## src/rtl/spike_rate_meter.sv

```systemverilog
// Windowed spike-rate meter with a valid/ready result port and sticky drop flag.
// Optional inter-spike interval measurement is enabled by defining ISI_MEASURE_EN.
module spike_rate_meter #(
    parameter int CNT_W = 8
) (
    input  logic             clk,
    input  logic             reset,
    input  logic             ena,
    input  logic             spike,
    input  logic [CNT_W-1:0] win_len,
    output logic [CNT_W-1:0] rate_out,
    output logic             rate_valid,
    input  logic             rate_ready,
    output logic             drop,
    output logic [CNT_W-1:0] isi_out,
    output logic             isi_valid
);

    typedef enum logic {IDLE, RUN} state_t;

    localparam logic [CNT_W-1:0] MAX = '1;
    localparam logic [CNT_W-1:0] ONE = {{(CNT_W-1){1'b0}}, 1'b1};

    state_t           state, state_next;
    logic [CNT_W-1:0] idx, len_q, cnt;
    logic [CNT_W-1:0] cur_idx, cur_len, cur_cnt, cnt_next;
    logic             close;

    // The entry cycle (IDLE with ena=1) is window cycle 0, so it behaves like RUN
    // with index 0 and count 0; window cycle 0 always samples win_len live.
    always_comb begin
        state_next = state;
        cur_idx    = '0;
        cur_cnt    = '0;
        cur_len    = win_len;
        cnt_next   = '0;
        close      = 1'b0;
        case (state)
            IDLE:    if (ena)  state_next = RUN;
            RUN:     if (!ena) state_next = IDLE;
            default: state_next = IDLE;
        endcase
        if (state == RUN) begin
            cur_idx = idx;
            cur_cnt = cnt;
        end
        if (cur_idx != '0) cur_len = len_q;
        cnt_next = (spike && cur_cnt != MAX) ? cur_cnt + ONE : cur_cnt;
        close    = ena && (cur_idx == cur_len);
    end

    always_ff @(posedge clk) begin
        if (reset) state <= IDLE;
        else       state <= state_next;
    end

    always_ff @(posedge clk) begin
        if (reset) begin
            idx        <= '0;
            len_q      <= '0;
            cnt        <= '0;
            rate_out   <= '0;
            rate_valid <= 1'b0;
            drop       <= 1'b0;
        end else begin
            if (ena && !close) begin
                idx <= cur_idx + ONE;
                cnt <= cnt_next;
                if (cur_idx == '0) len_q <= win_len;
            end else begin
                idx <= '0;
                cnt <= '0;
            end
            // A new result may replace one being consumed this same edge.
            if (close) begin
                if (!rate_valid || rate_ready) begin
                    rate_out   <= cnt_next;
                    rate_valid <= 1'b1;
                end else begin
                    drop <= 1'b1;
                end
            end else if (rate_valid && rate_ready) begin
                rate_valid <= 1'b0;
            end
        end
    end

`ifdef ISI_MEASURE_EN
    logic [CNT_W-1:0] isi_cnt;
    logic             seen;

    // isi_cnt is cycles elapsed since the last spike; the interval is one more.
    always_ff @(posedge clk) begin
        if (reset) begin
            isi_cnt   <= '0;
            seen      <= 1'b0;
            isi_out   <= '0;
            isi_valid <= 1'b0;
        end else if (!ena) begin
            isi_cnt   <= '0;
            seen      <= 1'b0;
            isi_valid <= 1'b0;
        end else begin
            isi_valid <= spike && seen;
            if (spike) begin
                seen    <= 1'b1;
                isi_cnt <= '0;
                if (seen) isi_out <= (isi_cnt == MAX) ? MAX : isi_cnt + ONE;
            end else if (isi_cnt != MAX) begin
                isi_cnt <= isi_cnt + ONE;
            end
        end
    end
`else
    assign isi_out   = '0;
    assign isi_valid = 1'b0;
`endif

endmodule

```

## config.mk

```make
export PLATFORM = ihp-sg13g2
export DESIGN_NAME = spike_rate_meter
export DESIGN_NICKNAME = d
export VERILOG_FILES = /design/src/rtl/spike_rate_meter.sv
export SDC_FILE = /design/constraint.sdc
export NUM_CORES = 1
export LEC_CHECK = 0
export BUFFER_PORTS_ARGS = -buffer_cell sg13g2_buf_4
export CAP_MARGIN = 20
export CELL_PAD_IN_SITES_DETAIL_PLACEMENT = 1
export CELL_PAD_IN_SITES_GLOBAL_PLACEMENT = 2
export CORE_ASPECT_RATIO = 1.25
export CORE_UTILIZATION = 38
export DETAILED_ROUTE_END_ITERATION = 7
export MAX_ROUTING_LAYER = Metal4
export PLACE_DENSITY_LB_ADDON = 0.1
export SYNTH_ARGS = -nofsm -noshare
export SYNTH_HDL_FRONTEND = slang
export SYNTH_SLANG_ARGS = --single-unit
```

## constraint.sdc

```tcl
create_clock -name clk -period 2.1 [get_ports clk]
set_clock_uncertainty 0.2 [all_clocks]
set_input_delay 0.105 -clock clk [delete_from_list [all_inputs] [get_ports clk]]
set_output_delay 0.105 -clock clk [all_outputs]
set_load 0.01 [all_outputs]
```

## ihp-sg13g2_excerpts/config.mk

```make
# From ihp-sg13g2/config.mk (excerpt)
# A value set with ?= is a default, which the design's own settings replace.
export DONT_USE_CELLS += \
sg13g2_lgcp_1 \
sg13g2_sighold \
sg13g2_slgcp_1 \
sg13g2_dfrbp_2
export MIN_ROUTING_LAYER    ?= Metal2
export MAX_ROUTING_LAYER    ?= Metal5
```

## ihp-sg13g2_excerpts/tech.lef

```lef
# From ihp-sg13g2/lef/sg13g2_tech.lef (excerpt)
LAYER Metal1
  TYPE ROUTING ;
  DIRECTION HORIZONTAL ;
  PITCH 0.42 ;
  WIDTH 0.16 ;
END Metal1
LAYER Metal2
  TYPE ROUTING ;
  DIRECTION VERTICAL ;
  PITCH 0.48 ;
  WIDTH 0.20 ;
END Metal2
LAYER Metal3
  TYPE ROUTING ;
  DIRECTION HORIZONTAL ;
  PITCH 0.42 ;
  WIDTH 0.20 ;
END Metal3
LAYER Metal4
  TYPE ROUTING ;
  DIRECTION VERTICAL ;
  PITCH 0.48 ;
  WIDTH 0.20 ;
END Metal4
LAYER Metal5
  TYPE ROUTING ;
  DIRECTION HORIZONTAL ;
  PITCH 0.42 ;
  WIDTH 0.20 ;
END Metal5
# From ihp-sg13g2/lef/sg13g2_stdcell.lef (excerpt)
SITE CoreSite
  CLASS CORE ;
  SIZE 0.48 BY 3.78 ;
END CoreSite
```

## ihp-sg13g2_excerpts/setRC.tcl

```tcl
# From ihp-sg13g2/setRC.tcl (excerpt)
# kohm/um and pF/um, for estimates until the routed wires are extracted.
set_layer_rc -layer Metal2 -resistance 2.53519E-03 -capacitance 1.69121E-04
set_layer_rc -layer Metal3 -resistance 1.54329E-03 -capacitance 1.82832E-04
set_layer_rc -layer Metal4 -resistance 6.31424E-04 -capacitance 1.66454E-04
set_layer_rc -layer Metal5 -resistance 6.84051E-04 -capacitance 8.57431E-05
set_wire_rc -signal -resistance 2.07259E-03 -capacitance 1.73072E-04
set_wire_rc -clock -resistance 2.48603E-03 -capacitance 1.44812E-04
```

## ihp-sg13g2_excerpts/cells.lib

```liberty
/* Excerpt of the cell library that the flow read, with its values unchanged. It holds, for a
   selection of cell families, the type with the most total area after synthesis of run 1. Some
   cells of the worst setup path after synthesis of run 1 are included. Some of that path's arcs
   have their delay table, with only the index points near the path's slews and loads. Of an arc's
   conditions, only those that set its delay on the path are kept. The other tables are samples, cut
   to their first index points. Other cells, attributes and tables are omitted. */
/* ihp-sg13g2/lib/sg13g2_stdcell_typ_1p20V_25C.lib */
library (sg13g2_stdcell_typ_1p20V_25C) {
  delay_model : table_lookup;
  capacitive_load_unit (1,pf);
  leakage_power_unit : "1pW";
  time_unit : "1ns";
  voltage_unit : "1V";
  nom_temperature : 25;
  nom_voltage : 1.2;
  operating_conditions (sg13g2_stdcell_typ_1p20V_25C) {
    process : 1;
    temperature : 25;
    voltage : 1.2;
  }
  power_lut_template (POWER_7x7ds1) {
    variable_1 : input_transition_time;
    variable_2 : total_output_net_capacitance;
  }
  lu_table_template (TIMING_DELAY_7x7ds1) {
    variable_1 : input_net_transition;
    variable_2 : total_output_net_capacitance;
  }
  power_lut_template (passive_POWER_7x1ds1) {
    variable_1 : input_transition_time;
  }
  cell (sg13g2_a221oi_1) {
    area : 14.5152;
    pin (Y) {
      direction : "output";
      function : "!((A1*A2)+(B1*B2)+C1)";
      max_capacitance : 0.3;
      timing () {
        related_pin : "B2";
        timing_sense : negative_unate;
        timing_type : combinational;
        when : "(A1 * !A2 * B1 * !C1)";
        cell_fall (TIMING_DELAY_7x7ds1) {
          index_1 ("0.174, 0.3294");
          index_2 ("0.001, 0.0234, 0.039");
          values ( \
            "0.100425, 0.214726, 0.282057", \
            "0.129374, 0.268733, 0.343758" \
          );
        }
      }
    }
    pin (A1) {
      direction : "input";
      capacitance : 0.00296655;
    }
    pin (A2) {
      direction : "input";
      capacitance : 0.00300247;
    }
    pin (B1) {
      direction : "input";
      capacitance : 0.00292453;
    }
    pin (B2) {
      direction : "input";
      capacitance : 0.00302059;
    }
    pin (C1) {
      direction : "input";
      capacitance : 0.0028559;
    }
  }
  cell (sg13g2_and2_1) {
    area : 9.072;
    pin (X) {
      direction : "output";
      function : "(A*B)";
      max_capacitance : 0.3;
      timing () {
        related_pin : "B";
        timing_sense : positive_unate;
        timing_type : combinational;
        cell_rise (TIMING_DELAY_7x7ds1) {
          index_1 ("0.0966, 0.174, 0.3294");
          index_2 ("0.001, 0.0234, 0.039");
          values ( \
            "0.101782, 0.171414, 0.21506", \
            "0.12286, 0.19369, 0.237393", \
            "0.153264, 0.226618, 0.270243" \
          );
        }
      }
    }
    pin (A) {
      direction : "input";
      capacitance : 0.00254256;
    }
    pin (B) {
      direction : "input";
      capacitance : 0.00253612;
    }
  }
  cell (sg13g2_buf_4) {
    area : 14.5152;
    pin (X) {
      direction : "output";
      function : "A";
      max_capacitance : 1.2;
      timing () {
        related_pin : "A";
        timing_sense : positive_unate;
        timing_type : combinational;
        cell_fall (TIMING_DELAY_7x7ds1) {
          index_1 ("0.0186, 0.0966");
          index_2 ("0.001, 0.0936, 0.156");
          values ( \
            "0.0624446, 0.126646, 0.162059", \
            "0.0998451, 0.165055, 0.200625" \
          );
        }
      }
    }
    pin (A) {
      direction : "input";
      capacitance : 0.00370215;
    }
  }
  cell (sg13g2_dfrbpq_1) {
    area : 48.9888;
    cell_leakage_power : 510.516;
    pin (Q) {
      direction : "output";
      function : "IQ";
      max_capacitance : 0.3;
      timing () {
        related_pin : "CLK";
        timing_sense : non_unate;
        timing_type : rising_edge;
        cell_fall (TIMING_DELAY_7x7ds1) {
          index_1 ("0.0186, 0.0966");
          index_2 ("0.001, 0.0234");
          values ( \
            "0.154285, 0.209118", \
            "0.191894, 0.246853" \
          );
        }
      }
    }
    pin (CLK) {
      direction : "input";
      capacitance : 0.00276968;
      internal_power () {
        rise_power (passive_POWER_7x1ds1) {
          index_1 ("0.0186, 0.0966, 0.174");
          values ( \
            "0.0110468, 0.0106605, 0.0106869" \
          );
        }
      }
    }
    pin (D) {
      direction : "input";
      capacitance : 0.00141962;
    }
    pin (RESET_B) {
      direction : "input";
      capacitance : 0.00508666;
    }
    ff (IQ,IQN) {
      clear : "RESET_B'";
      clocked_on : "CLK";
      next_state : "D";
    }
  }
  cell (sg13g2_mux2_1) {
    area : 18.144;
    cell_leakage_power : 246.339;
    pin (X) {
      direction : "output";
      function : "(!S*A0)+(S*A1)";
      max_capacitance : 0.3;
      internal_power () {
        related_pin : "S";
        rise_power (POWER_7x7ds1) {
          index_1 ("0.0186, 0.0966");
          index_2 ("0.001, 0.0234");
          values ( \
            "0.00907677, 0.00945737", \
            "0.00898543, 0.00934673" \
          );
        }
      }
    }
    pin (A0) {
      direction : "input";
      capacitance : 0.00278055;
    }
    pin (A1) {
      direction : "input";
      capacitance : 0.00288461;
    }
    pin (S) {
      direction : "input";
      capacitance : 0.00505031;
    }
  }
  cell (sg13g2_nand4_1) {
    area : 10.8864;
    pin (Y) {
      direction : "output";
      function : "!(A*B*C*D)";
      max_capacitance : 0.3;
      timing () {
        related_pin : "A";
        timing_sense : negative_unate;
        timing_type : combinational;
        cell_fall (TIMING_DELAY_7x7ds1) {
          index_1 ("0.0186, 0.0966, 0.174");
          index_2 ("0.001, 0.0234");
          values ( \
            "0.0571422, 0.23621", \
            "0.0832838, 0.269501", \
            "0.101703, 0.302745" \
          );
        }
      }
    }
    pin (A) {
      direction : "input";
      capacitance : 0.00287103;
    }
    pin (B) {
      direction : "input";
      capacitance : 0.00301034;
    }
    pin (C) {
      direction : "input";
      capacitance : 0.00302907;
    }
    pin (D) {
      direction : "input";
      capacitance : 0.00299934;
    }
  }
  cell (sg13g2_nor2b_1) {
    area : 9.072;
    cell_leakage_power : 130.258;
    pin (Y) {
      direction : "output";
      function : "!(A+!B_N)";
      max_capacitance : 0.3;
    }
    pin (A) {
      direction : "input";
      capacitance : 0.00292348;
    }
    pin (B_N) {
      direction : "input";
      capacitance : 0.00226593;
    }
  }
  cell (sg13g2_nor4_2) {
    area : 21.7728;
    pin (Y) {
      direction : "output";
      function : "!(A+B+C+D)";
      max_capacitance : 0.6;
      timing () {
        related_pin : "A";
        timing_sense : negative_unate;
        timing_type : combinational;
        cell_rise (TIMING_DELAY_7x7ds1) {
          index_1 ("0.0186, 0.0966");
          index_2 ("0.001, 0.0468");
          values ( \
            "0.111204, 0.386114", \
            "0.13666, 0.41212" \
          );
        }
      }
    }
    pin (A) {
      direction : "input";
      capacitance : 0.00575888;
    }
    pin (B) {
      direction : "input";
      capacitance : 0.00571716;
    }
    pin (C) {
      direction : "input";
      capacitance : 0.00567206;
    }
    pin (D) {
      direction : "input";
      capacitance : 0.00553397;
    }
  }
}
```

Use of the excerpt's cells after synthesis of run 1
instances and area
  cell                           number  total area (um^2)
  dfrbpq_1                       35      1714.6
  mux2_1                         16      290.3
  nor2b_1                        28      254.0
  nand4_1                        7       76.2
  a221oi_1                       3       43.5
  buf_4                          3       43.5
  nor4_2                         2       43.5
  and2_1                         3       27.2
  types not in the excerpt (24)  121     1112.0
  all cells                      218     3605.0

Cell delays on the worst setup path before layout of run 1
Ideal clock, no wire load.

launch
  path type = reg2reg
  clock arrival at the launching flip-flop = 0.0000 ns

arc by arc
  cell      arc       edge in and out  input transition (ns)  fanout  load (pF)  cell delay (ns)
  dfrbpq_1  CLK to Q  rise to fall     0.0000                 5       0.0222     0.1972
  nor4_2    A to Y    fall to rise     0.0753                 3       0.0088     0.1765
  and2_1    B to X    rise to rise     0.1394                 2       0.0064     0.1303
  nand4_1   A to Y    rise to fall     0.0430                 1       0.0030     0.0811
  a221oi_1  A2 to Y   fall to rise     0.0762                 6       0.0181     0.2943
  a221oi_1  B2 to Y   rise to fall     0.2923                 1       0.0036     0.1376
  buf_4     A to X    fall to fall     0.0950                 8       0.0400     0.1265
  mux2_1    S to X    fall to rise     0.0467                 1       0.0014     0.1288

at the end point
  arrival = 1.2724 ns
  required time = 1.7819 ns
  setup slack = 0.5095 ns

==> flow_results.org, run 1 <==
** Route
- For this block, the routed nets add up to 6780 um of wire.
- DR DRC count :: 0
- Using the TritonRoute via totals, the vias-per-cell ratio works out to 5.11.
- In this run, the number of DRC markers left after iteration 0 of detailed routing was between 90 and 100.
- The detail route stage leaves a number of antenna-violating nets equal to 0.
- Count of vias placed by the detailed router :: 1560
- Dividing the detail-routed wire length by the instance count gives ~22 um.
- The first detailed-routing pass took 6 iterations.

** Cells and area
- For this run, the number of standard cells in the final layout without fillers is approximately 310.
- Area of the multi-input gates :: 0.00161 sq mm
- Fill cell instance count of the final layout :: 652
- Share of final-layout standard cells stronger than drive strength 1 :: 11.5%
- The sequential cells in the finished layout cover a total of between 0.0015 and 0.002 sq mm.
- Once layout is complete, the utilization of the core stands at 49.4%.
- The area growth from synthesis to layout is 25.3%.
- Net count of the finished layout :: 315
- The repair_antennas step left the layout with diodes totalling 0.

** GRT
- Initial antenna violation count :: 0
- Largest net degree at the start of global routing :: 9
- Gr usage total :: slightly above 8%
- Number of global-route vias before repair :: roughly 1.7k
- Summed over all layers, the global routing overflow is 0.
- The first global-routing pass estimated 11000 um of wire.

** STA
- The smallest clock period supported by the final layout is computed as 1.97 ns.
- Fin Hold WS :: 0.154 ns
- The number of max-slew violations in the final report came to 0.
- Relative slew slack :: 89.7%
- Slew at the pin closest to its max-slew limit :: approximately 0.26 ns
- The count of final hold-check violations was 0.
- Derived from the worst setup path, the maximum achievable clock frequency is 507 MHz.
- Dividing the final minimum period by the clock period gives 93.9%.
- Summed over all failing endpoints, the final setup total negative slack is 0 ns.
- The number of max-fanout violations in the final report is 0.
- Number of endpoints failing setup at the final stage :: 0

** Synthesis
- Sequential cells were found to cover 47.6% of the synthesized design area.
- The number of different library cells used by synthesis comes to 32.
- Warnings, synthesis :: 1
- Each instance of the synthesized netlist takes up on average 16.5 sq um.
- Count of state elements after synthesis :: 35
- Post-Synthesis Cells :: roughly 220
- The mapped netlist covers 0.00361 sq mm.

** Clock tree
- Max Root-Sink Buffers :: 2
- The tree is rooted in a sg13g2_buf_4.
- The clock tree synthesis step divided the H-tree into 3 levels.
- CTS tree :: done
- Counting every sink on the clock net gives 35.
- Clock transition at the registers of the reported paths :: 0.04 ns
- In this run, CTS created clock tree buffers numbering 9.
- The clock reaches the later pin of the worst-skew pair after 0.23 ns.

** Critical path
- Crit Path Max Fanout :: 7
- Data on the critical path is required at its endpoint by 2.01 ns.
- Type of the worst setup path :: reg2reg
- Kind of end point of the critical path :: register
- Worst path arrival time :: 1.88 ns
- Type of element launching the critical path :: register

** Pwr
- Registers are responsible for 68.2% of the overall power.
- Lkg Pwr :: 0.282 uW
- Net switching is between 15 and 20% of the power.
- Internal power summed over all cells :: 1130 uW
- Dividing total power by cell area gives a power density of 299 mW/mm^2.
- The design draws 1350 uW.
- Highest ir drop seen on vdd :: 1.87 mV
- Logic gate share of total power :: 7.5%
- Fraction of power consumed by the clock network :: 24.3%
- For this design the total switching power over the nets is about 220 uW.

** Die
- Initial Utilization :: 39.4%
- Height of the chip :: 144 um
- Number of top-level pins :: 32
- The floorplan step set the die width to 122 um.
- Placeable core area :: between 0.009 and 0.01 sq mm
- The floorplan step defined a die boundary enclosing 0.0176 sq mm.
- TAP cells :: 0
- In this run the core area contains 28 standard-cell rows.

** Place
- Routability-driven placement finished with a final weighted congestion of between 0.5 and 0.6.
- During placement, the flow inserted port buffers numbering 22.
- Placed cell count :: 274
- Placed wire-length estimate after detailed placement :: 5320 um

** Hold path
- The min-delay analysis places its worst path in the category reg2reg.

** Run status
- The run finished with clean final reports.

** Job
- The tool flagged a number of max-cap violations equal to 0.
-- sequential cells by signal (all words and copies together), names as in the netlist --
| register | count |
|---|---|
| rate_valid | 1 |
| state | 1 |
| len_q | 8 |
| idx | 8 |
| cnt | 8 |
| drop | 1 |
| rate_out | 8 |
-- cell usage after synthesis --
library cell           n  area share, %
sg13g2_and3_1          2           0.70
sg13g2_xor2_1          8            3.2
sg13g2_or2_1           1           0.25
sg13g2_inv_1          12            1.8
sg13g2_nand3_1         7            1.8
sg13g2_dfrbpq_1       35             48
sg13g2_nor4_1          1           0.30
sg13g2_a21oi_1         6            1.5
sg13g2_or3_2           1           0.40
sg13g2_buf_1          10            2.0
sg13g2_nor2b_1        28            7.0
sg13g2_nor2_1         24            4.8
sg13g2_o21ai_1         6            1.5
sg13g2_mux2_1         16            8.1
sg13g2_nand3b_1        1           0.35
sg13g2_tielo           1           0.20
sg13g2_buf_8           1           0.65
sg13g2_buf_4           3            1.2
sg13g2_nand2b_1        6            1.5
sg13g2_and4_1          1           0.40
sg13g2_nor3_1          2           0.50
sg13g2_and2_1          3           0.75
sg13g2_nand2_1        12            2.4
sg13g2_buf_2           2           0.50
sg13g2_tiehi           1           0.20
sg13g2_nor4_2          2            1.2
sg13g2_a22oi_1         5            1.5
sg13g2_nand4_1         7            2.1
sg13g2_xnor2_1         5            2.0
sg13g2_dlygate4sd2_1   3            1.2
sg13g2_a21o_1          3            1.1
sg13g2_a221oi_1        3            1.2
-- layout make-up --
type	instances	area share (%)
clock inverters	5	0.602
clock buffers	9	2.89
flip-flops and latches	35	38.0
inverters	12	1.45
repair buffers	50	14.4
tie cells	44	7.07
multi-input cells	150	35.6
-- cell families after synthesis --
family          share of synthesized area (%)
buf+inv                                  7.40
mux                                      8.05
simple gates                             24.6
compound gates                           6.79
other cells                             0.403
xor+xnor                                 5.23
flops                                    47.6
-- power by group through the flow --
stage          registers (uW)  logic, uW  clock network (uW)
3_3_place_gp              934       83.8                   0
4_1_cts                   922       99.3                 344
2_1_floorplan             930       64.8                   0
6_report                  923        101                 329
3_5_place_dp              934       84.1                   0
5_1_grt                   923        113                 379
-- stage by stage --
stage | area, sq um | worst slack (ns)
floorplan | 3910 | 0.509
global placement | 4110 | 0.296
detailed placement | 4110 | 0.275
CTS | 4490 | 0.0457
global route | 4520 | -0.0121
finish | 4520 | 0.129
-- path summary, 6_finish.rpt --
kind / start / end / slack, ns / depth (start not counted)
setup / recovery: idx[0] / drop / 0.13 / 8
hold / removal: rate_valid / rate_valid / 0.15 / 2
setup reg to reg: idx[0] / drop / 0.13 / 8
hold reg to reg: rate_valid / rate_valid / 0.15 / 2
-- critical path: stages, from the launching register on --
cell	delay, ns
sg13g2_dfrbpq_1	0.25
sg13g2_nor4_2	0.17
sg13g2_and2_1	0.14
sg13g2_nand4_1	0.10
sg13g2_a221oi_1	0.23
sg13g2_buf_2	0.15
sg13g2_nand4_1	0.14
sg13g2_a21oi_1	0.10
sg13g2_dlygate4sd3_1	0.37
-- placed cells by master (no fill, tap or decap), types with 6 or more instances in the layout --
master / netlist / layout
sg13g2_a21oi_1: 6 / 6
sg13g2_nand2b_1: 6 / 6
sg13g2_inv_1: 12 / 17
sg13g2_nand2_1: 12 / 12
sg13g2_dfrbpq_1: 35 / 35
sg13g2_buf_4: 3 / 31
sg13g2_buf_1: 10 / 13
sg13g2_tielo: 1 / 9
sg13g2_mux2_1: 16 / 16
sg13g2_tiehi: 1 / 35
sg13g2_xor2_1: 8 / 8
sg13g2_dlygate4sd3_1: 0 / 14
sg13g2_nand4_1: 7 / 7
sg13g2_nor2b_1: 28 / 28
sg13g2_o21ai_1: 6 / 6
sg13g2_nand3_1: 7 / 7
sg13g2_nor2_1: 24 / 24
-- layer usage --
metal	part of all wire (%)	up-vias	wire [um]	GRT usage (%)
Metal1	-	877	-	-
Metal2	62	667	4210	16.6
Metal3	37	16	2520	8.11
Metal4	0.62	0	42	0
Metal5	0	-	0	-
-- timing repair --
item                                    in CTS  in global routing
endpoints found under the setup margin       0                  1
endpoints found under the hold margin       16                  0
gates resized for setup                      0                  1
setup buffers                                0                  3
hold buffers                                14                  0
Power figures use the tool's default switching activity.
==> inputs of run 2 (changes only) <==
--- a/config.mk
+++ b/config.mk
@@ -5,15 +5,17 @@
 export SDC_FILE = /design/constraint.sdc
 export NUM_CORES = 1
 export LEC_CHECK = 0
+export ABC_AREA = 1
 export BUFFER_PORTS_ARGS = -buffer_cell sg13g2_buf_4
 export CAP_MARGIN = 20
 export CELL_PAD_IN_SITES_DETAIL_PLACEMENT = 1
 export CELL_PAD_IN_SITES_GLOBAL_PLACEMENT = 2
 export CORE_ASPECT_RATIO = 1.25
-export CORE_UTILIZATION = 38
+export CORE_UTILIZATION = 36
 export DETAILED_ROUTE_END_ITERATION = 7
 export MAX_ROUTING_LAYER = Metal4
-export PLACE_DENSITY_LB_ADDON = 0.1
+export PLACE_DENSITY_LB_ADDON = 0.05
+export RECOVER_POWER = 50
 export SYNTH_ARGS = -nofsm -noshare
 export SYNTH_HDL_FRONTEND = slang
 export SYNTH_SLANG_ARGS = --single-unit
==> run 2 against run 1 <==
First-iteration DRC count decreased by 16%. Non-clock buffer count increased by 15. Combinational power is 21% higher. Largest power group unchanged.
==> flow_results.org, run 2 <==
** Critical path
- Slowest cell on crit path :: sg13g2_dfrbpq_2
- Maximum cell stage delay along the critical path :: 0.23 ns (-0.14 ns)
- Worst path arrival time :: 1.88 ns (about the same)
- The critical path is of the reg2reg type.
- In this run the critical register-to-register path is captured at cnt[7].
- Cells along the critical path :: buf_1, nand2_2, nand2_2, nor2_2, nand2_2, buf_2, nand2_1, nand2_1, nand2_1, nand2_2, nor2_1, nor2b_2, nand2_2, buf_1, nand2_2, buf_1, nor2_1
- The reg-to-reg setup timing slack was 0.13 ns (about the same).
- The number of cells on the worst reg-to-reg path is 17 (+9).
- Tracing the worst setup path back leads to its startpoint at state.
- STA classifies the critical path endpoint as a register.
- Type of element launching the critical path :: register
- The data required time at the worst endpoint was 2.01 ns (about the same).
- Start of the worst register-to-register path :: state
- Crit Path Max Fanout :: 8 (+1)
- In this run the worst setup path terminates at cnt[7].
- Cell with the most instances on the worst path :: sg13g2_nand2_2

** STA
- The setup TNS was 0 ns (unchanged).
- The minimum clock period after layout came to 1.97 ns (-0.00215 ns).
- Number of endpoints failing setup at the final stage :: 0 (unchanged)
- The actual transition at the worst max-transition pin was 0.172 ns (-0.0857 ns).
- Share of the clock period used by the worst path after layout :: 93.8% (-0.10 points)
- The number of max-slew violations in the final report was 0 (unchanged).
- The highest attainable clock frequency was 508 MHz (+0.11%).
- Pins over their fanout limit :: 0 (unchanged)
- RSZ-0062 raised after global routing :: yes
- Final hold violations :: 0 (unchanged)
- The tightest hold margin was 0.0861 ns (-0.0677 ns).
- Relative slew slack :: 93.2% (+3.4 points)

** Die
- The area of the die is 0.0192 sq mm (+9.2%).
- Height of the chip :: 151 um (+4.6%)
- The number of well-tap cells placed came to 0 (unchanged).
- The placeable core region came to 0.0105 sq mm (+14%).
- Number of top-level pins :: 32 (unchanged)
- Die boundary width :: 127 um (+4.4%)
- The standard-cell row count was 30 (+7.1%).
- Initial Utilization :: 36.8% (-2.6 points)

** Synthesis
- Leading cell type by number of instances after synthesis :: sg13g2_nand2_1
- Post-synth top cells :: sg13g2_nand2_1 (75), sg13g2_dfrbpq_1 (35), sg13g2_inv_1 (35)
- Sequential fraction of the synthesis area :: 44.6% (-3.0 points)
- The cell count after synthesis came to 294 (+35%).
- Commonest register cell after synthesis :: sg13g2_dfrbpq_1
- Count of different cell masters after synthesis :: 24 (-25%)
- Synth area leaders :: sg13g2_dfrbpq_1 (45%), sg13g2_nand2_1 (14%), sg13g2_nand3_1 (7.8%), sg13g2_nor2_1 (5.1%), sg13g2_inv_1 (5.0%)
- The proportion of netlist area held by the largest area contributor came to 44.6% (-3.0 points).
- The number of synthesis warnings came to 1 (unchanged).
- The post-synthesis cell area is 0.00385 sq mm (+6.7%).
- The synthesized area per cell is 13.1 sq um (-21%).
- sg13g2_dfrbpq_1 takes more of the synthesized area than any other cell.
- The number of register bits inferred by synthesis came to 35 (unchanged).

** Clock tree
- Number of clock sinks seen by CTS :: 35 (unchanged)
- Total CTS buffers :: 9 (unchanged)
- Buffer type at the clock tree root :: sg13g2_buf_4
- The clock slew seen by the registers of the worst setup and hold paths was 0.04 ns (about the same).
- The count of H-tree levels built during CTS is 3 (unchanged).
- The clock latency of the later-clocked register in the worst-skew pair came to 0.23 ns (about the same).
- The maximum count of clock buffers along a single path was 2 (unchanged).
- CTS tree :: done

** Cells and area
- The final standard cell utilization of the core came to 47.3% (-2.1 points).
- The library cells used most frequently in the layout, excluding fill and tap cells, are sg13g2_nand2_1 (72), sg13g2_inv_1 (40), sg13g2_tiehi (35), sg13g2_dfrbpq_1 (34), sg13g2_nand3_1 (33).
- Area growth from synthesis to layout :: 28.5%
- The antenna diode count was 0 (unchanged).
- Leading cell type in the layout, fill and taps excluded :: sg13g2_nand2_1
- The multi-input logic area was 0.00180 sq mm (+12%).
- The final standard cell count with taps included and fillers excluded is 401 (+31%).
- Share of final-layout standard cells stronger than drive strength 1 :: 12.2% (+0.74 points)
- The filler cell count in the final layout is 816 (+25%).
- The number of nets in the finished design is 411 (+30%).
- Sequential cell area in the final layout :: 0.00172 sq mm (+0.11%)

** Route
- Initial DRT Pass Iterations :: 4 (-2)
- DR DRC count :: 0 (unchanged)
- Drt wl/cell :: 20.3 um (-8.4%)
- Routed vias/inst :: 4.89 (-4.4%)
- Antenna-violating nets left :: 0 (unchanged)
- Post-detailed-routing wire length :: 8160 um (+20%)
- Count of vias placed by the detailed router :: 1960 (+26%)
- First DRT Iteration DRCs :: 82 (-16%)

** Pwr
- The leakage power total was 0.319 uW (+13%).
- The worst ir drop on vdd is 2.39 mV (+28%).
- The total power density per cell area was 278 mW/mm^2 (-7.1%).

** Hold path
- The tightest min-delay check is of the reg2reg type.

** Run status
- Result of the run :: finished, final reports clean

** Place
- Placed wire-length estimate after detailed placement :: 6490 um (+22%)
- The final estimated routing congestion in global placement was 0.566 (-4.8%).
- Placed cell count :: 364 (+33%)
- Port Buf Inserts :: 22 (unchanged)

** GRT
- The overall global routing resource usage came to 8.56% (+0.34 points).
- The maximum number of pins on one net before global-route repair was 9 (unchanged).
- The via count of the first global-routing pass was 2125 (+25%).
- Residual overflow from global routing :: 0 (unchanged)
- Wire length of the first global-routing pass :: 12800 um (+16%)
- Initial antenna violation count :: 0 (unchanged)

** Job
- The number of violations of the max-capacitance limit was 0 (unchanged).
-- run 2: cell types whose count changed after synthesis, moves of 12 or more --
cell / change
sg13g2_nor2b_1: -12
sg13g2_nand2_1: +63
sg13g2_mux2_1: -16
sg13g2_inv_1: +23
sg13g2_nand2_2: +12
sg13g2_nand3_1: +26
-- run 2: worst min path at each step --
stage                     slack, ns          end  depth (start not counted)        start
after floorplan               -0.04   rate_valid                          1        reset
after CTS                       0.1  rate_out[3]                          2  rate_out[3]
after detailed placement       0.06         drop                          2        reset
after global routing           0.11         drop                          2         drop
after global placement         0.05         drop                          2        reset
final                          0.09  rate_out[5]                          2  rate_out[5]
-- run 2: worst max-delay path: cells and delay by family, from the launching register on --
| kind | cells | cell delay, ns |
|---|---|---|
| buf+inv | 4 | 0.45 |
| flops | 1 | 0.23 |
| simple gates | 13 | 0.98 |
-- run 2: cell families (layout without fill, tap and decap cells) --
family | count (synthesis) | after routing | share of synthesized area [%]
compound gates | 15 | 15 | 3.63
simple gates | 189 | 189 | 41.1
other cells | 2 | 44 | 0.377
xor+xnor | 4 | 4 | 1.51
buf+inv | 49 | 114 | 8.82
flops | 35 | 35 | 44.6
-- run 2: layer usage --
metal | global-route usage (%) | vias up | wire (um)
Metal1 | - | 1108 | -
Metal2 | 17.8 | 833 | 5240
Metal3 | 8.02 | 19 | 2820
Metal4 | 0 | 0 | 101
Metal5 | - | - | 0
-- run 2: power breakdown --
part	internal, uW	switching (uW)	total [uW]
combinational	56.6	65.3	122
clock	164	168	332
sequential	917	5.08	922
total	1140	238	1380
-- run 2: final cells by class --
| cell class | count | share of cell area, % |
|---|---|---|
| clock buffers | 9 | 2.64 |
| clock inverters | 5 | 0.550 |
| inverters | 35 | 3.85 |
| multi-input cells | 208 | 36.3 |
| flip-flops and latches | 35 | 34.7 |
| tie cells | 44 | 6.46 |
| repair buffers | 65 | 15.4 |
-- run 2: what timing repair did --
action,in CTS,in global routing
endpoints found under the hold margin,12,0
setup buffers,0,11
endpoints found under the setup margin,0,27
hold buffers,12,0
resized for setup,0,9
-- run 2: metrics by stage --
step | area (sq um) | setup slack [ns] | total power (uW)
after floorplan | 4150 | 0.294 | 1000
after global placement | 4490 | 0.0908 | 1030
after detailed placement | 4490 | 0.0312 | 1030
after CTS | 4840 | 0.00537 | 1390
after global routing | 4940 | -0.0361 | 1430
final | 4940 | 0.131 | 1380
==> inputs of run 3 (changes only) <==
--- a/config.mk
+++ b/config.mk
@@ -5,13 +5,12 @@
 export SDC_FILE = /design/constraint.sdc
 export NUM_CORES = 1
 export LEC_CHECK = 0
-export ABC_AREA = 1
 export BUFFER_PORTS_ARGS = -buffer_cell sg13g2_buf_4
 export CAP_MARGIN = 20
 export CELL_PAD_IN_SITES_DETAIL_PLACEMENT = 1
 export CELL_PAD_IN_SITES_GLOBAL_PLACEMENT = 2
 export CORE_ASPECT_RATIO = 1.25
-export CORE_UTILIZATION = 36
+export CORE_UTILIZATION = 38
 export DETAILED_ROUTE_END_ITERATION = 7
 export MAX_ROUTING_LAYER = Metal4
 export PLACE_DENSITY_LB_ADDON = 0.05
==> run 3 against run 2 <==
Cell count down 25%. Total power decreased by 1.7%. Via count is 19% lower. Register-to-register slack gained 0.16 ns. Sequential share of layout area rose by 4.0 points. Setup slack better by 0.16 ns. Flip-flop and latch count is the same. Cell area down 10%. Sequential power hardly changed. Clock power about the same. Core utilization is 1.2 points higher.
==> flow_results.org, run 3 (same netlist as run 1, synthesis figures left out) <==
** Run status
- Result of the run :: finished, final reports clean

** Cells and area
- Commonest non-fill, non-tap cells in the layout :: sg13g2_dfrbpq_1 (35), sg13g2_tiehi (35), sg13g2_nor2b_1 (28), sg13g2_nor2_1 (24), sg13g2_buf_4 (20)
- Area growth from synthesis to layout :: 23.0%
- The number of nets in the finished design came to 309 (-25%).
- Final standard cell count with taps included and fillers excluded :: 299 (-25%)
- The antenna diode count is 0 (unchanged).
- The fraction of layout cells with a size suffix above 1 is 7.69% (-4.5 points).

** Place
- The HPWL after detailed placement was 5160 um (-20%).
- The number of placed instances with taps included is 272 (-25%).
- The final estimated routing congestion in global placement came to 0.578 (+2.1%).
- The worst setup slack after placement came to 0.299 ns (+0.268 ns).
- The count of input and output buffers was 22 (unchanged).

** Route
- Antenna-violating nets left :: 0 (unchanged)
- Total routed wire length on the Metal2 layer :: 4170 um (-20%)
- The average wire per cell in the routed design was 22.6 um (+11%).
- Post-detailed-routing wire length :: 6750 um (-17%)
- The detailed-route DRC error count came to 0 (unchanged).
- Count of vias placed by the detailed router :: 1580 (-19%)
- The DRC violation total after the first TritonRoute iteration was 72 (-12%).
- Routed vias/inst :: 5.28 (+8.1%)
- Wire length on Metal4 :: 93 um (-7.9%)
- Initial DRT Pass Iterations :: 4 (unchanged)
- The wire length on Metal3 is 2490 um (-12%).

** Hold path
- For hold timing, the worst endpoint is drop.
- The worst hold path begins at drop.
- The tightest min-delay check is of the reg2reg type.
- The hold-critical path depth came to 2 (unchanged).

** STA
- Number of endpoints failing setup at the final stage :: 0 (unchanged)
- The highest attainable clock frequency was 552 MHz (+8.6%).
- The tightest hold margin was 0.0913 ns (+0.00519 ns).
- The share of the clock period used by the worst path is 86.3% (-7.4 points).
- Post-route worst setup slack :: 0.287 ns (+0.156 ns)
- Pins over their fanout limit :: 0 (unchanged)
- The actual transition at the worst max-transition pin was 0.257 ns (+0.0853 ns).
- Fin crit period :: 1.81 ns (-0.156 ns)
- Pins over their slew limit :: 0 (unchanged)
- Relative slew slack :: 89.8% (-3.4 points)
- Setup repair after global routing left no endpoint under its margin.
- Total negative slack for setup checks :: 0 ns (unchanged)
- Final hold violations :: 0 (unchanged)

** Die
- The area of the die came to 0.0176 sq mm (-8.4%).
- The floorplan die width came to 122 um (-4.2%).
- The number of well-tap cells placed was 0 (unchanged).
- Height of the chip :: 144 um (-4.4%)
- The placeable core region came to 0.00914 sq mm (-12%).
- The starting density of the core is 39.4% (+2.6 points).
- Number of placement rows :: 28 (-6.7%)
- Number of top-level pins :: 32 (unchanged)

** Clock tree
- The count of buffers added by post-CTS timing repair for setup came to 0 (unchanged).
- The number of buffers created by CTS is 9 (unchanged).
- The clock net sink count is 35 (unchanged).
- TritonCTS built the clock tree.
- H-tree levels :: 3 (unchanged)
- Max Root-Sink Buffers :: 2 (unchanged)
- Clock latency of the later-clocked register in the worst-skew pair :: 0.23 ns (about the same)
- Clock tree synthesis selected as its root buffer the cell sg13g2_buf_4.
- The clock slew seen by the registers of the worst setup and hold paths came to 0.04 ns (about the same).

** Critical path
- The worst register-to-register path ends at rate_out[5].
- Crit Path Max Fanout :: 8 (unchanged)
- The count of buffer and inverter cells on the critical path was 1 (-3).
- The number of cells on the worst reg-to-reg path was 7 (-10).
- The arrival time of the worst setup path was 1.72 ns (-0.16 ns).
- The worst setup path is of the reg2reg kind.
- In this run the critical register-to-register path is launched from idx[1].
- Top Family by Delay on Critical Path :: simple AND/OR/NAND/NOR gates
- The data required time at the worst endpoint was 2.01 ns (about the same).
- The reg-to-reg setup timing slack is 0.29 ns (+0.16 ns).
- Maximum cell stage delay along the critical path :: 0.27 ns (+0.04 ns)
- Cell count along the critical path :: 7 (-10)
- Traced cell by cell, the critical path runs through nor4_2, and2_1, nand4_1, a221oi_1, nand3_1, buf_1, mux2_1.
- Type of element launching the critical path :: register
- The slowest stage of the critical path is the sg13g2_a221oi_1 cell.
- STA classifies the critical path endpoint as a register.

** Job
- Number of max-cap violations :: 0 (unchanged)

** Pwr
- The final total power was 1350 uW (-1.7%).
- The total power density per cell area was 305 mW/mm^2 (+9.6%).
- Lkg Pwr :: 0.289 uW (-9.6%)
- Highest ir drop seen on vdd :: 2.09 mV (-12%)

** GRT
- Gr usage total :: 8.14% (-0.42 points)
- Residual overflow from global routing :: 0 (unchanged)
- Number of global-route vias before repair :: 1735 (-18%)
- The number of antenna violations at the first check in global routing is 0 (unchanged).
- The first-pass GRT wire length is 10800 um (-16%).
- The maximum number of pins on one net before global-route repair came to 9 (unchanged).
## run 3: power by group
group | internal (uW) | switching [uW] | total [uW]
Sequential | 915 | 8.29 | 923
Combinational | 51.7 | 47.1 | 98.8
Clock | 164 | 166 | 330
Total | 1130 | 222 | 1350
## run 3: final cells by class
class	count	area, sq um
Sequential cell	35	1710
Timing Repair Buffer	44	568
Multi-Input combinational cell	150	1610
Inverter	12	65.3
Clock inverter	5	27.2
Fill cell	638	4710
Clock buffer	9	131
Tie cell	44	319
## run 3: worst max path at each step
stage,from,to,slack [ns]
after floorplan,idx[6],len_q[0],0.51
after global placement,idx[6],len_q[2],0.34
after detailed placement,idx[0],rate_out[5],0.30
after CTS,idx[0],rate_out[5],0.29
after global routing,idx[0],rate_out[5],0.11
final,idx[1],rate_out[5],0.29
## run 3: worst register-to-register path, stage delays in order, from the launching register on
cell             delay, ns
sg13g2_dfrbpq_1       0.24
sg13g2_nor4_2         0.20
sg13g2_and2_1         0.15
sg13g2_nand4_1        0.11
sg13g2_a221oi_1       0.27
sg13g2_nand3_1        0.13
sg13g2_buf_1          0.22
sg13g2_mux2_1         0.18
## run 3: metal layers
metal | GRT usage [%] | part of all wire [%] | vias up
Metal1 | - | - | 862
Metal2 | 16.5 | 62 | 703
Metal3 | 8.01 | 37 | 15
Metal4 | 0 | 1.4 | 0
Metal5 | - | 0 | -
## run 3: what timing repair did
item                                   in CTS  in global routing
hold buffers                               13                  0
gates resized for setup                     0                  0
endpoints found under the hold margin      15                  0
## run 3: stage by stage
step / cell area [sq um] / util (%)
floorplan: 3910 / -
global placement: 4090 / 44.8
detailed placement: 4090 / 44.8
CTS: 4460 / 48.8
global route: 4430 / 48.5
finish: 4430 / 48.5
